--- src/rtl/mmcm_reconf_sched_pkg.sv ---
// Shared types and helpers for the MMCM reconfiguration scheduler.
// Covers scheduler state encoding, rate codes and DRP select formatting.
package mmcm_reconf_sched_pkg;

   typedef enum logic [2:0] {
      IDLE,
      SETTLE,
      ISSUE,
      WAIT_ACK,
      WAIT_DONE,
      WAIT_LOCK,
      HOLD,
      FAULT
   } sched_state_t;

   localparam logic RATE_60 = 1'b0;
   localparam logic RATE_59 = 1'b1;

   function automatic logic [2:0] state_sel_of(input logic [1:0] res, input logic rate);
      return {res, rate};
   endfunction

endpackage

--- src/rtl/mmcm_reconf_sched_sync2ff.sv ---
// Two-flop bit synchroniser with asynchronous active-low reset.
module mmcm_reconf_sched_sync2ff (
   input  logic i_clk,
   input  logic i_rst_n,
   input  logic i_d,
   output logic o_q
);

   logic r_meta;
   logic r_q;

   always_ff @(posedge i_clk or negedge i_rst_n) begin
      if (!i_rst_n) begin
         r_meta <= 1'b0;
         r_q    <= 1'b0;
      end else begin
         r_meta <= i_d;
         r_q    <= r_meta;
      end
   end

   assign o_q = r_q;

endmodule

--- src/rtl/mmcm_reconf_sched.sv ---
// Sequences MMCM DRP reconfiguration for 60 Hz <-> 59.7 Hz switching, with
// request debounce, ack/lock timeouts, bounded retries and pipeline reset hold.
module mmcm_reconf_sched
   import mmcm_reconf_sched_pkg::*;
#(
   parameter int unsigned RES_SEL      = 2,
   parameter int unsigned SETTLE_CYC   = 1024,
   parameter int unsigned ACK_TIMEOUT  = 64,
   parameter int unsigned LOCK_TIMEOUT = 1048576,
   parameter int unsigned HOLD_CYC     = 256,
   parameter int unsigned MAX_RETRY    = 3
) (
   input  logic       i_clk,
   input  logic       i_rst_n,
   input  logic       i_framerate,
   input  logic       i_drp_busy,
   input  logic       i_mmcm_locked,
   output logic       o_do_switch,
   output logic [2:0] o_state_sel,
   output logic       o_pipe_rst,
   output logic       o_sched_busy,
   output logic       o_applied_rate,
   output logic       o_fault
);

   localparam int unsigned W_SET = $clog2(SETTLE_CYC) + 1;
   localparam int unsigned W_ACK = $clog2(ACK_TIMEOUT) + 1;
   localparam int unsigned W_LCK = $clog2(LOCK_TIMEOUT) + 1;
   localparam int unsigned W_HLD = $clog2(HOLD_CYC) + 1;
   localparam int unsigned W_A   = (W_SET > W_ACK) ? W_SET : W_ACK;
   localparam int unsigned W_B   = (W_LCK > W_HLD) ? W_LCK : W_HLD;
   localparam int unsigned TW    = (W_A > W_B) ? W_A : W_B;
   localparam int unsigned RW    = $clog2(MAX_RETRY) + 1;

   localparam logic [1:0]    RES       = 2'(RES_SEL);
   localparam logic [TW-1:0] SET_LAST  = TW'(SETTLE_CYC - 1);
   localparam logic [TW-1:0] ACK_LAST  = TW'(ACK_TIMEOUT - 1);
   localparam logic [TW-1:0] LCK_LAST  = TW'(LOCK_TIMEOUT - 1);
   localparam logic [TW-1:0] HLD_LAST  = TW'(HOLD_CYC - 1);
   localparam logic [RW-1:0] RETRY_MAX = RW'(MAX_RETRY);

   sched_state_t  r_state, w_state_d;
   logic [TW-1:0] r_tmr, w_tmr_d, w_tmr_inc;
   logic [RW-1:0] r_retry, w_retry_d;
   logic          r_target, w_target_d;
   logic          r_applied, w_applied_d;
   logic [2:0]    r_sel, w_sel_d;
   logic          w_retry_go;
   logic          w_req_s;
   logic          w_lock_s;

   mmcm_reconf_sched_sync2ff u_sync_req (
      .i_clk   (i_clk),
      .i_rst_n (i_rst_n),
      .i_d     (i_framerate),
      .o_q     (w_req_s)
   );

   mmcm_reconf_sched_sync2ff u_sync_lock (
      .i_clk   (i_clk),
      .i_rst_n (i_rst_n),
      .i_d     (i_mmcm_locked),
      .o_q     (w_lock_s)
   );

   assign w_tmr_inc = (r_tmr == '1) ? r_tmr : r_tmr + 1'b1;

   always_comb begin
      w_state_d   = r_state;
      w_tmr_d     = r_tmr;
      w_retry_d   = r_retry;
      w_target_d  = r_target;
      w_applied_d = r_applied;
      w_retry_go  = 1'b0;
      case (r_state)
         IDLE: begin
            if (!w_lock_s) begin
               w_state_d = HOLD;
               w_tmr_d   = '0;
            end else if (w_req_s != r_applied) begin
               w_state_d = SETTLE;
               w_tmr_d   = '0;
               w_retry_d = '0;
            end
         end
         SETTLE: begin
            // A 1-bit request that toggles inside SETTLE can only fall back onto appliedRate.
            if (w_req_s == r_applied) begin
               w_state_d = IDLE;
            end else if (r_tmr >= SET_LAST) begin
               if (!i_drp_busy) begin
                  w_target_d = w_req_s ? RATE_59 : RATE_60;
                  w_state_d  = ISSUE;
                  w_tmr_d    = '0;
               end
            end else begin
               w_tmr_d = w_tmr_inc;
            end
         end
         ISSUE: begin
            w_state_d = WAIT_ACK;
            w_tmr_d   = w_tmr_inc;
         end
         WAIT_ACK: begin
            if (i_drp_busy) begin
               w_state_d = WAIT_DONE;
            end else if (r_tmr >= ACK_LAST) begin
               w_retry_go = 1'b1;
            end else begin
               w_tmr_d = w_tmr_inc;
            end
         end
         WAIT_DONE: begin
            if (!i_drp_busy) begin
               w_state_d = WAIT_LOCK;
               w_tmr_d   = '0;
            end
         end
         WAIT_LOCK: begin
            if (w_lock_s) begin
               w_state_d = HOLD;
               w_tmr_d   = '0;
            end else if (r_tmr >= LCK_LAST) begin
               w_retry_go = 1'b1;
            end else begin
               w_tmr_d = w_tmr_inc;
            end
         end
         HOLD: begin
            if (!w_lock_s) begin
               w_tmr_d = '0;
            end else if (r_tmr >= HLD_LAST) begin
               w_applied_d = r_target;
               w_state_d   = IDLE;
            end else begin
               w_tmr_d = w_tmr_inc;
            end
         end
         FAULT: begin
            w_state_d = FAULT;
         end
      endcase

      if (w_retry_go) begin
         if (r_retry < RETRY_MAX) begin
            w_retry_d = r_retry + 1'b1;
            w_state_d = ISSUE;
            w_tmr_d   = '0;
         end else begin
            w_state_d = FAULT;
         end
      end

      w_sel_d = (w_state_d == ISSUE) ? state_sel_of(RES, w_target_d) : r_sel;
   end

   always_ff @(posedge i_clk or negedge i_rst_n) begin
      if (!i_rst_n) begin
         r_state   <= HOLD;
         r_tmr     <= '0;
         r_retry   <= '0;
         r_target  <= RATE_60;
         r_applied <= RATE_60;
         r_sel     <= state_sel_of(RES, RATE_60);
      end else begin
         r_state   <= w_state_d;
         r_tmr     <= w_tmr_d;
         r_retry   <= w_retry_d;
         r_target  <= w_target_d;
         r_applied <= w_applied_d;
         r_sel     <= w_sel_d;
      end
   end

   assign o_do_switch    = (r_state == ISSUE);
   assign o_state_sel    = r_sel;
   assign o_pipe_rst     = !(r_state == IDLE || r_state == SETTLE || r_state == FAULT);
   assign o_sched_busy   = !(r_state == IDLE || r_state == FAULT);
   assign o_applied_rate = r_applied;
   assign o_fault        = (r_state == FAULT);

endmodule

--- config.mk ---
export PLATFORM = ihp-sg13g2
export DESIGN_NAME = mmcm_reconf_sched
export DESIGN_NICKNAME = d
export VERILOG_FILES = /design/src/rtl/mmcm_reconf_sched_pkg.sv /design/src/rtl/mmcm_reconf_sched_sync2ff.sv /design/src/rtl/mmcm_reconf_sched.sv
export SDC_FILE = /design/constraint.sdc
export NUM_CORES = 1
export LEC_CHECK = 0
export BUFFER_PORTS_ARGS = -buffer_cell sg13g2_buf_4
export CAP_MARGIN = 20
export CORE_MARGIN = 20
export CORE_UTILIZATION = 45
export DETAILED_ROUTE_END_ITERATION = 8
export SLEW_MARGIN = 30
export SYNTH_ARGS = -nofsm -noshare
export SYNTH_HDL_FRONTEND = slang
export SYNTH_SLANG_ARGS = --single-unit
--- constraint.sdc ---
create_clock -name i_clk -period 1.9 [get_ports i_clk]
set_input_delay 0.095 -clock i_clk [delete_from_list [all_inputs] [get_ports i_clk]]
set_output_delay 0.095 -clock i_clk [all_outputs]
set_load 0.05 [all_outputs]
==> results of run 1 <==
-- timing repair --
item                       4_1_cts  5_1_grt
setup endpoints to repair        0       18
hold buffers                     2        0
setup buffers                    0        5
hold endpoints to repair         2        0
-- stage by stage --
step | setup slack, ns | power, mW | instances
floorplan | 0.389 | 1.45 | 353
global placement | 0.0739 | 1.61 | 378
detailed placement | 0.0634 | 1.62 | 378
CTS | 0.0485 | 1.99 | 395
global route | 0.00723 | 2.07 | 400
finish | 0.143 | 1.98 | 400
-- flip-flops by register name, summed over array words and instances, names as in the netlist --
signal,flops
o_applied_rate,1
o_state_sel,1
u_sync_req.r_meta,1
r_tmr,21
r_state,3
r_retry,3
r_target,1
u_sync_req.o_q,1
u_sync_lock.o_q,1
u_sync_lock.r_meta,1
-- cells by family (layout without fill, tap and decap cells) --
kind of cell           count (synthesis)  after routing  share of synthesized area (%)
flip-flops                            34             34                           36.0
buffers and inverters                 39             86                           6.08
AO/OA/AOI/OAI                        109            109                           22.9
XOR/XNOR                               2              2                          0.627
other                                  2              2                          0.314
AND/OR/NAND/NOR                      162            162                           32.1
multiplexers                           5              5                           1.96
-- routing by layer --
metal   vias to the layer above  part of all wire [%]  global-route usage [%]
Metal5                        -                  0.10                       0
Metal4                        4                   6.8                   0.142
Metal3                      136                    45                    11.4
Metal2                     1293                    48                    17.7
Metal1                     1371                     -                       -
-- how the worst max path moves through the flow --
stage	cells past startpoint	to	startpoint	slack (ns)
after floorplan	8	r_tmr[9]	o_applied_rate	0.39
after global placement	7	r_tmr[12]	r_tmr[7]	0.07
after detailed placement	7	r_tmr[16]	r_tmr[7]	0.06
after CTS	7	r_tmr[13]	r_tmr[7]	0.05
after global routing	8	r_tmr[12]	r_tmr[7]	0.007
final	8	r_tmr[13]	r_tmr[7]	0.14
-- area by class of cell --
cell class	instances	area (µm²)
sequential	34	1670
inverter	16	87.1
timing repair buffer	55	504
fill	595	4800
clock inverter	6	32.7
clock buffer	9	131
tie	2	14.5
multi-input combinational	278	2670
-- layout by cell type, fill, tap and decap left out, drive strengths merged, types with 9 or more instances in the layout --
cell and instances:
and2 14, a21oi 36, inv 22, nor4 9
a22oi 10, nor2 41, buf 62, nand2 32
o21ai 54, dfrbpq 34, nand3 16, nor3 11
nand4 12
-- worst max-delay path, delay by kind of cell, from the launching register on --
family	cells	cell delay, ns
and+or+nand+nor	3	0.71
AOI/OAI and AO/OA	3	0.32
DFF	1	0.24
buffers and inverters	2	0.36
-- power by group --
group | internal (mW) | switching, mW
Sequential | 1.08 | 0.0672
Combinational | 0.162 | 0.305
Clock | 0.183 | 0.179
Total | 1.42 | 0.551
==> results, run 1 <==
- The flow ran to the end, and the final reports show no timing, DRC or antenna violations.
- The deepest level of the CTS H-tree is 3.
- The internal reg-to-reg setup slack is 0.14 ns.
- The count of maximum capacitance violations is 0.
- The library cell with the largest summed area after synthesis is dfrbpq_1.
- The clock-pin slew of the registers on the worst-case setup and hold paths is about 0.050 ns.
- In the global route stage, overall resource usage came out at 7.13%.
- Using the TritonRoute via totals, the vias-per-cell ratio works out to ~7.
- The number of top-level pins is 13.
- The latest clock arrival within the worst-skew pair is 0.23 ns.
- The average footprint of a synthesized cell is approximately 13 µm².
- The startpoint identified for the worst register-to-register timing path is r_tmr[7].
- The pin count of the biggest net entering global routing is 9.
- Setup repair after global routing left no endpoint under its margin.
- The instance area at placement is between 0.004 and 0.005 mm².
- Traced cell by cell, the critical path runs through nand3_1, nor4_1, a21oi_1, o21ai_1, buf_2, and2_1, buf_1, a21oi_1.
- Dividing the detail-routed wire length by the instance count gives between 20 and 30 µm.
- The die width is 141 µm.
- The number of buffers added on ports is 10.
- The kind of end point of the critical path is a register.
- The vertical die dimension is between 100 and 150 µm.
- Detailed routing inserted a total of 2804 vias.
- When the netlist entered floorplanning its net count stood at around 360.
- The number of clock buffers inserted by TritonCTS is 9.
- Sequential elements use between 30% and 40% of the synthesized area.
- Setup total negative slack on the finished layout was measured at 0 ns.
- The startpoint type of the worst setup path is a register.
- For the worst flop-to-flop path, the logic depth is 8.
- For this run, the post-layout net count is around 400.
- Setup violations remaining at the end of the flow were counted as 0.
- The placer congestion estimate is ~0.48.
- The data arrival time of the worst path is approximately 1.9 ns.
- The cell occurring most often along the worst timing path is a21oi_1.
- Detailed routing placed a total of between 4000 and 5000 µm of wire on Metal3.
- The routed design uses between 600 and 700 µm of Metal4 wire.
- The area growth from synthesis to layout is 10.2%.
- The worst-case vdd ir drop is about 3600 µV.
- The worst path uses about 92% of the clock period.
- The power density normalized to cell area is 387 mW/mm².
- In this run the tightest slew margin relative to its limit is between 80% and 90%.
- The worst path required time is around 2 ns.
- The max-fanout violation count is 0.
- The total overflow left after global routing is 0.
- The commonest register cell after synthesis is dfrbpq_1.
- The core region is ~0.01 mm².
- The floorplan has 26 rows.
- The final cell utilization of the core is between 50 and 60%.
- Subtracting the final worst setup slack from the clock period gives between 1.5 and 2 ns.
- By area the synthesized netlist is led by dfrbpq_1 36%, o21ai_1 11%, a21oi_1 6.9%.
- For this design the static power due to leakage is between 300 and 400 nW.
- The highest-delay cell along the critical path is nor4_1.
- The wire length of the first global-routing pass is ~16000 µm.
- The antenna diode count is 0.
- The initial antenna violation count came to 0.
- The well tap count is 0.
- The synthesized instance count is 353.
- The maximum fanout encountered on the critical timing path is 8.
- The wire-length estimate of the detail-placed layout is between 7000 and 8000 µm.
- The floorplan die area is 0.0200 mm².
- The number of global-route vias before repair is 2668.
- The post-route Metal2 wirelength is 4780 µm.
- For this run, the number of Yosys warnings is 1.
- The number of pins exceeding their max-slew limit in the final report was 0.
- Based on the critical path, the design can be clocked at up to ~0.57 GHz.
- o21ai_1 is the most common cell in the netlist.
- The number of gates given a new drive strength after cts is 0.
- The share of Yosys cell area claimed by the top area cell type is ~36%.
- In this run, the number of DRC markers left after iteration 0 of detailed routing was 164.
- After detailed routing, the number of remaining DRC violations is 0.
- Summing all non-filler instances in the final layout gives an area of ~0.0051 mm².
- The first-pass detailed-route iteration total is 4.
- After synthesis, the netlist uses 35 different library cells.
- Hold timing on the final database bottoms out at a slack of between 0.08 and 0.09 ns.
- For the final database, setup skew stands at ~0.0077 ns.
- For the pin with the worst max-slew slack, the measured transition is slightly below 0.4 ns.
- After synthesis the cells add up to between 0.004 and 0.005 mm².
- CTS placed an instance of buf_4 at the clock tree root.
- The TritonCTS clock tree is done.
- Wires add up to ~10000 µm.
- In this run the worst hold path is classified as primary input to async pin.
- The number of buffers on the longest clock path is 2.
- The final count of hold timing violations was 0.
- The number of clock sinks is 34.
- The flop and latch count out of synthesis is 34.
- The share of layout cells above drive strength 1 is under 10%.
- The critical path class is register to register.
- The initial utilization of the core area, before any placement, comes to 46.7%.
- The remaining number of nets flagged by the antenna check after routing is 0.
- The largest single stage delay on the critical path is 0.31 ns.
- The endpoint identified for the worst register-to-register timing path is r_tmr[13].
- Sorting the synthesized cells by how often they occur yields 54 x o21ai_1, 39 x nor2_1, 35 x a21oi_1, 34 x dfrbpq_1, 31 x nand2_1.
Power figures use the tool's default switching activity.
==> run 2: changes to the inputs <==
CORE_UTILIZATION = 50   (was 45)
PLACE_DENSITY = 0.68   (was unset)
==> results, run 2 (synthesis gave the netlist of run 1 again) <==
- For the worst-skew pair, the clock arrives at the later sink with an insertion delay of approximately 0.23 ns.
- The total of fill cells in the finished design is between 500 and 600.
- TritonCTS built the clock tree.
- STA classifies the critical path startpoint as a register.
- The initial utilization of the core area, before any placement, comes to 53.1%.
- The cell type group with the largest total delay on the critical path is simple AND/OR/NAND/NOR gates.
- The critical path class is register to register.
- Entering global routing, the biggest net connects 9 pins.
- The iteration-0 DRC count of the detailed router is around 190.
- The number of clock buffers inserted by TritonCTS is 9.
- The smallest clock period supported by the final layout is computed as 1.76 ns.
- The clock drives 34 sinks.
- The floorplan step defined a die boundary enclosing between 0.015 and 0.02 mm².
- Measured on the finished design, the core utilization comes to 58.6%.
- The number of pins exceeding their max-slew limit in the final report is 0.
- Clock skew on the completed layout was measured at just over 0.007 ns.
- The number of top-level pins is 13.
- After detailed placement, the design holds a cell count of approximately 380.
- The placement-stage worst setup slack is 0.125 ns.
- During tapcell insertion the tool placed 0 well taps.
- In the layout the commonest cells are 54 x o21ai_1, 39 x nor2_1, 38 x buf_1.
- The number of buffers added on ports is 10.
- The internal reg-to-reg setup slack is around 0.14 ns.
- The first global-routing pass estimated ~16000 µm of wire.
- In this run, post-CTS repair resized a total of 0 instances.
- The vertical die dimension is 136 µm.
- The detailed-placement wirelength estimate is roughly 7500 µm.
- Setup violations remaining at the end of the flow were counted as 0.
- The type of the tightest min-delay check is primary input to async pin.
- The routed wirelength normalized by instance count is about 25 µm.
- In this run the worst setup path begins at r_tmr[5].
- After global routing the overflow that remains totals 0.
- For this run, the number of standard cells in the final layout without fillers is between 400 and 500.
- Once placement finished, the instance area stood at about 0.0049 mm².
- The max-fanout violation count is 0.
- The floorplan step defined a core boundary enclosing between 0.008 and 0.009 mm².
- The initial antenna violation count is 0.
- The leakage power of the design is 243 nW.
- The number of cells on the worst reg-to-reg path is 7.
- The buffer and inverter count on the worst path is 0.
- The number of buffers on the longest clock path is 2.
- Setup slack on the critical path of the routed design comes to 0.145 ns.
- The total number of vias is roughly 2.7k.
- The critical path goes through nand4_1, nor3_2, nor2_2, nor3_1, nor4_2, nor3_2, mux2_1.
- Summing internal, switching and leakage power gives between 1.5 and 2 mW.
- For this block, wires on Metal2 add up to 4950 µm.
- Using the TritonRoute via totals, the vias-per-cell ratio works out to ~6.7.
- The run finished with clean final reports.
- The first-pass detailed-route iteration total is 4.
- The post-route netlist has under 10% of its cells at a drive strength greater than 1.
- Measured along the x axis, the die boundary spans ~140 µm.
- The final count of hold timing violations is 0.
- More flip-flops sit in one register than any other, and that register is r_tmr.
- The summed area of non-filler cells in the final layout is 0.00511 mm².
- In this design, the critical path's most frequently occurring cell is nor3_2.
- Dividing total power by cell area gives a power density of 390 mW/mm².
- The net count of the finished layout is 402.
- CTS built an H-tree with a depth of 3.
- The worst path required time is 2.01 ns.
- The synthesis-to-layout area growth is 10.3%.
- The wire length on Metal3 is 4500 µm.
- The global-route total usage across every layer is ~7.8%.
- The worst setup path is captured at a register.
- The final period utilization is between 90% and 100%.
- After routing, the total negative slack on setup checks comes to 0 ns.
- Across the VDD grid, the largest voltage drop is ~4900 µV.
- Setup repair after global routing left no endpoint under its margin.
- The antenna diode count is 0.
- Data on the critical path arrives at its endpoint at ~1.9 ns.
- The clock-pin slew of the registers on the worst-case setup and hold paths is 0.04 ns.
- The remaining max-slew budget at the tightest pin is a little over four fifths.
- In this run the worst path has a maximum fanout of 6.
- The highest clock rate is 0.570 GHz.
- The highest-delay cell along the critical path is nand4_1.
- The highest layer touched by signal routing is Metal5.
- Routability-driven placement finished with a final weighted congestion of between 0.4 and 0.5.
- The endpoint of the worst register-to-register path is o_state_sel[0].
- On the worst path, the slowest cell contributes a delay of around 0.3 ns.
- The number of global-route vias before repair came to 2679.
- Across all hold checks on the routed design, the worst slack comes to 0.0740 ns.
- The largest registers in the layout are r_tmr x21, r_retry x3, r_state x3.
- The remaining number of nets flagged by the antenna check after routing is 0.
- Row generation in the floorplan step produced 24 rows.
- The tool flagged a number of max-cap violations equal to 0.
- The aggregate routed wire length is just under 10000 µm.
- The flip-flop count of the largest register after layout is 21.
- The library cell used most frequently in the layout, excluding fill and tap cells, is o21ai_1.
- The tree is rooted in a buf_4.
- In this run the critical register-to-register path is launched from r_tmr[5].
- The Metal4 wire length is 452 µm.
- The measured slew at the worst slew-check pin is around 0.40 ns.
- The remaining design rule violation count is 0.
==> run 2: worst reg2reg max path, stage delays in order, from the launching register on <==
cell	delay, ns
dfrbpq_1	0.23
nand4_1	0.30
nor3_2	0.24
nor2_2	0.15
nor3_1	0.28
nor4_2	0.13
nor3_2	0.12
mux2_1	0.18
==> run 2: what timing repair did <==
| action | CTS | global route |
|---|---|---|
| endpoints found under the setup margin | 0 | 7 |
| setup buffers | 0 | 3 |
| hold buffers | 2 | 0 |
| endpoints found under the hold margin | 2 | 0 |
==> run 2: how the worst max path moves through the flow <==
stage | depth (start not counted) | slack [ns] | to
3_5_place_dp | 7 | 0.12 | r_tmr[20]
3_3_place_gp | 7 | 0.18 | o_state_sel[0]
2_1_floorplan | 8 | 0.39 | r_tmr[9]
5_1_grt | 9 | 0.002 | r_tmr[15]
6_report | 7 | 0.14 | o_state_sel[0]
4_1_cts | 7 | 0.11 | r_tmr[18]
==> run 2: power by group <==
| group | internal, mW | switching [mW] |
|---|---|---|
| Sequential | 1.08 | 0.0519 |
| Clock | 0.183 | 0.184 |
| Combinational | 0.169 | 0.326 |
==> run 2: cell type report <==
| cell class | count | area, µm² | share of cell area (%) |
|---|---|---|---|
| Sequential cell | 34 | 1670 | 32.6 |
| Timing Repair Buffer | 56 | 508 | 9.95 |
| Multi-Input combinational cell | 278 | 2670 | 52.2 |
| Clock inverter | 6 | 32.7 | 0.640 |
| Tie cell | 2 | 14.5 | 0.284 |
| Inverter | 16 | 87.1 | 1.71 |
| Clock buffer | 9 | 131 | 2.56 |
==> run 2: layer usage <==
metal   global-route usage [%]  up-vias
Metal5                       0        -
Metal4                  0.0258        3
Metal3                    12.7       78
Metal2                    19.1     1244
Metal1                       -     1376
==> run 3: changes to the inputs <==
ABC_AREA = 1   (was unset)
CORE_ASPECT_RATIO = 1.4   (was unset)
CTS_CLUSTER_DIAMETER = 60   (was unset)
PLACE_DENSITY = 0.69   (was 0.68)
==> results, run 3 <==
- For this run, the number of Yosys warnings is 1.
- The commonest register cell after synthesis is dfrbpq_1.
- The design draws between 1 and 1.5 mW.
- By count the netlist is led by 47 x nor2_1, 46 x inv_1, 36 x nand2_1, 34 x dfrbpq_1.
- The iteration-0 DRC count of the detailed router is 160.
- The antenna diode count is 0.
- The number of top-level pins is 13.
- Counting along the longest clock path gives a buffer depth of 2.
- Setup repair after global routing could not meet its margin everywhere.
- The clock-pin slew of the registers on the worst-case setup and hold paths is ~0.040 ns.
- Summed over its instances, the top area cell type makes up approximately two fifths of the synthesized netlist area.
- Timing would allow up to roughly 0.49 GHz.
- The type of the tightest min-delay check is primary input to async pin.
- The number of clock sinks is 34.
- In this run the remaining antenna-violating nets after routing total 0.
- The worst pin sits at a relative slew slack of a little over four fifths.
- The measured slew at the worst slew-check pin is ~0.4 ns.
- For this run, the share of the core covered by cells in the final layout is 66.8%.
- Compared with the post-synthesis result, the final layout area differs by 26.7%.
- The global-route total usage across every layer is roughly 7.3%.
- Before antenna repair, the detailed router went through 4 iterations.
- By instance count, the cell type seen most on the critical path is nor3_2.
- The highest-delay cell along the critical path is dfrbpq_2.
- The detailed router put a total of about 4400 µm of wire on Metal2.
- The die covers between 0.015 and 0.02 mm².
- The residual overflow from global routing is 0.
- The worst setup margin is -0.146 ns.
- TritonCTS built the clock tree.
- The number of nets in the final layout is about 420.
- STA puts the critical path data arrival time at 2.15 ns.
- The count of buffers added on input and output ports is 10.
- In the detailed route, the total length drawn on Metal3 is 3150 µm.
- The final count of hold timing violations is 0.
- The uppermost layer routed is Metal5.
- The time the worst path needs with I/O delays and setup is slightly above 2 ns.
- The netlist uses 28 different library cells.
- The floorplan has 27 rows.
- The run finished, with violations left.
- Max-cap violations in this run came to 0.
- The placer congestion estimate is 0.482.
- In this run the critical register-to-register path is captured at r_tmr[6].
- The largest registers in the layout are r_tmr x21, r_retry x3, r_state x3.
- On the worst path, the slowest cell contributes a delay of 0.19 ns.
- The number of nets in the synthesized netlist is between 300 and 400.
- After detailed routing, the number of vias per cell comes to 5.93.
- After detailed routing, the average wire length per cell comes to about 20 µm.
- The cell area that synthesis handed to floorplanning was roughly 0.0041 mm².
- Wires add up to 8430 µm.
- The number of pins exceeding their max-slew limit in the final report is 0.
- The most common library cell in the layout ignoring fill and taps is buf_1.
- nor2_1 is the most common cell in the netlist.
- After detailed placement, the total cell area comes to ~0.0047 mm².
- The routed layout has between 2k and 3k vias.
- The placeable core region is 0.00779 mm².
- The power density normalized to cell area is roughly 250 mW/mm².
- The max-fanout violation count was 0.
- The initial antenna violation count is 0.
- The deepest level of the CTS H-tree is 3.
- The Metal4 wire length is between 800 and 900 µm.
- The average footprint of a synthesized cell is 12.8 µm².
- After detailed routing, the number of remaining DRC violations is 0.
- The first global-routing pass estimated about 14000 µm of wire.
- The maximum fanout encountered on the critical timing path is 6.
- Entering global routing, the biggest net connects 9 pins.
- The setup TNS after final layout is -2.78 ns.
- Across the routed clock network, the largest skew measured is a little under 0.007 ns.
- The latest clock arrival within the worst-skew pair is roughly 0.23 ns.
- The initial core utilization is a little over half.
- The die width is ~120 µm.
- The floorplan step set the die height to between 100 and 150 µm.
- The top register by number of flip-flops is r_tmr.
- The worst-case vdd ir drop is 3030 µV.
- The final critical path takes up 108% of the cycle.
- The top cell types in the final layout, fill and taps aside, are 66 x buf_1, 49 x inv_1, 39 x nor2_1.
- The start of the worst register-to-register path is r_tmr[0].
- The leakage power of the design is about 190 nW.
- The number of clock buffers inserted by TritonCTS is 9.
- The kind of end point of the critical path is a register.
- The synthesized design contains 34 register bits.
- The critical path class is register to register.
- The tree is rooted in a buf_4.
- The internal reg-to-reg setup slack is -0.15 ns.
- Walking the worst path, the cells encountered are nand2_2, nor3_2, nand4_1, nor3_2, nand4_1, nor3_2, nand3_1, nor3_2, nand3_1, buf_2, nor2_2, inv_4, o21ai_1, inv_1, o21ai_1, nor3_1, nor2_2.
- At the worst endpoint, the required time is about 2 ns.
- The library cell with the largest summed area after synthesis is dfrbpq_1.
- The share of layout cells above drive strength 1 is about 17%.
- The register with the most flip-flops in the layout has 21 of them.
- The worst slack on hold paths is between 0.06 and 0.07 ns.
- Yosys attributes the largest share of cell area to dfrbpq_1 41%, nor2_1 8.3%, a21oi_1 6.9%.
- The summed area of non-filler cells in the final layout is between 0.005 and 0.006 mm².
- In the synthesized netlist, the number of instances is 321.
- The number of global-route vias before repair came to 2449.
- The detailed-placement wirelength estimate is between 6000 and 7000 µm.
- The portion of the post-synthesis area used by sequential elements is between 40 and 50%.
- The final number of setup-violating endpoints is 25.
- The final reports fail on negative setup slack.
- STA classifies the critical path startpoint as a register.
- The cell depth of the worst flop-to-flop path is 17.
- For this floorplan the total number of well-tap instances is 0.
[run 3: cell count changes in the layout (fill, tap and decap cells not counted), moves of 7 or more]
cell     before  now
buf_1        38   66
inv_1        22   49
o21ai_1      54   31
a21oi_1      35   24
nand3_1      16    5
and2_1       14    4
nor3_1        9   17
a21oi_2       1    8
[run 3: metal layers]
metal	vias to the layer above	global-route usage [%]
Metal1	1308	-
Metal2	1067	20.3
Metal3	124	9.89
Metal4	3	0.390
Metal5	-	0
[run 3: logic make-up (layout without fill, tap and decap cells)]
logic type | Yosys count | after routing | share of synthesized area [%]
simple gates | 136 | 136 | 27.7
mux | 1 | 1 | 0.442
compound gates | 87 | 87 | 21.0
buf+inv | 55 | 156 | 7.82
other cells | 2 | 2 | 0.354
flops | 34 | 34 | 40.6
xor+xnor | 6 | 6 | 2.12
[run 3: what timing repair did]
action	4_1_cts	5_1_grt
pin swaps	3	5
endpoints found under the setup margin	25	28
hold buffers	2	0
cloned	0	0
resized for setup	19	13
endpoints found under the hold margin	2	0
setup buffers	24	2
[run 3: area by class of cell]
class	instances	area, µm²
fillers	426	2590
multi-input cells	230	2210
flip-flops and latches	34	1670
repair buffers	92	862
inverters	49	281
clock buffers	9	131
clock inverters	6	32.7
tie cells	2	14.5
[run 3: worst max path at each step]
stage                     end  startpoint  slack [ns]
2_1_floorplan  o_state_sel[0]    r_tmr[0]       -0.28
3_3_place_gp         r_tmr[1]    r_tmr[3]        -0.1
3_5_place_dp         r_tmr[1]    r_tmr[3]       -0.15
4_1_cts             r_tmr[20]    r_tmr[0]       -0.13
5_1_grt        o_state_sel[0]    r_tmr[0]       -0.35
6_report             r_tmr[6]    r_tmr[0]       -0.15
[run 3: critical path: cells and delay by family, from the launching register on]
family,cells,cell delay (ns)
compound gates,2,0.18
buf+inv,3,0.25
flops,1,0.19
simple gates,12,1.31
[run 3: stage by stage]
| step | setup slack [ns] | instances |
|---|---|---|
| 2_1_floorplan | -0.280 | 321 |
| 3_3_place_gp | -0.0967 | 384 |
| 5_1_grt | -0.347 | 422 |
| 6_report | -0.146 | 422 |
| 3_5_place_dp | -0.151 | 384 |
| 4_1_cts | -0.126 | 424 |
[run 3: power by group]
| group | switching, mW | internal (mW) | total, mW |
|---|---|---|---|
| Clock | 0.181 | 0.183 | 0.364 |
| Combinational | 0.0172 | 0.00833 | 0.0256 |
| Sequential | 0.00167 | 0.925 | 0.926 |
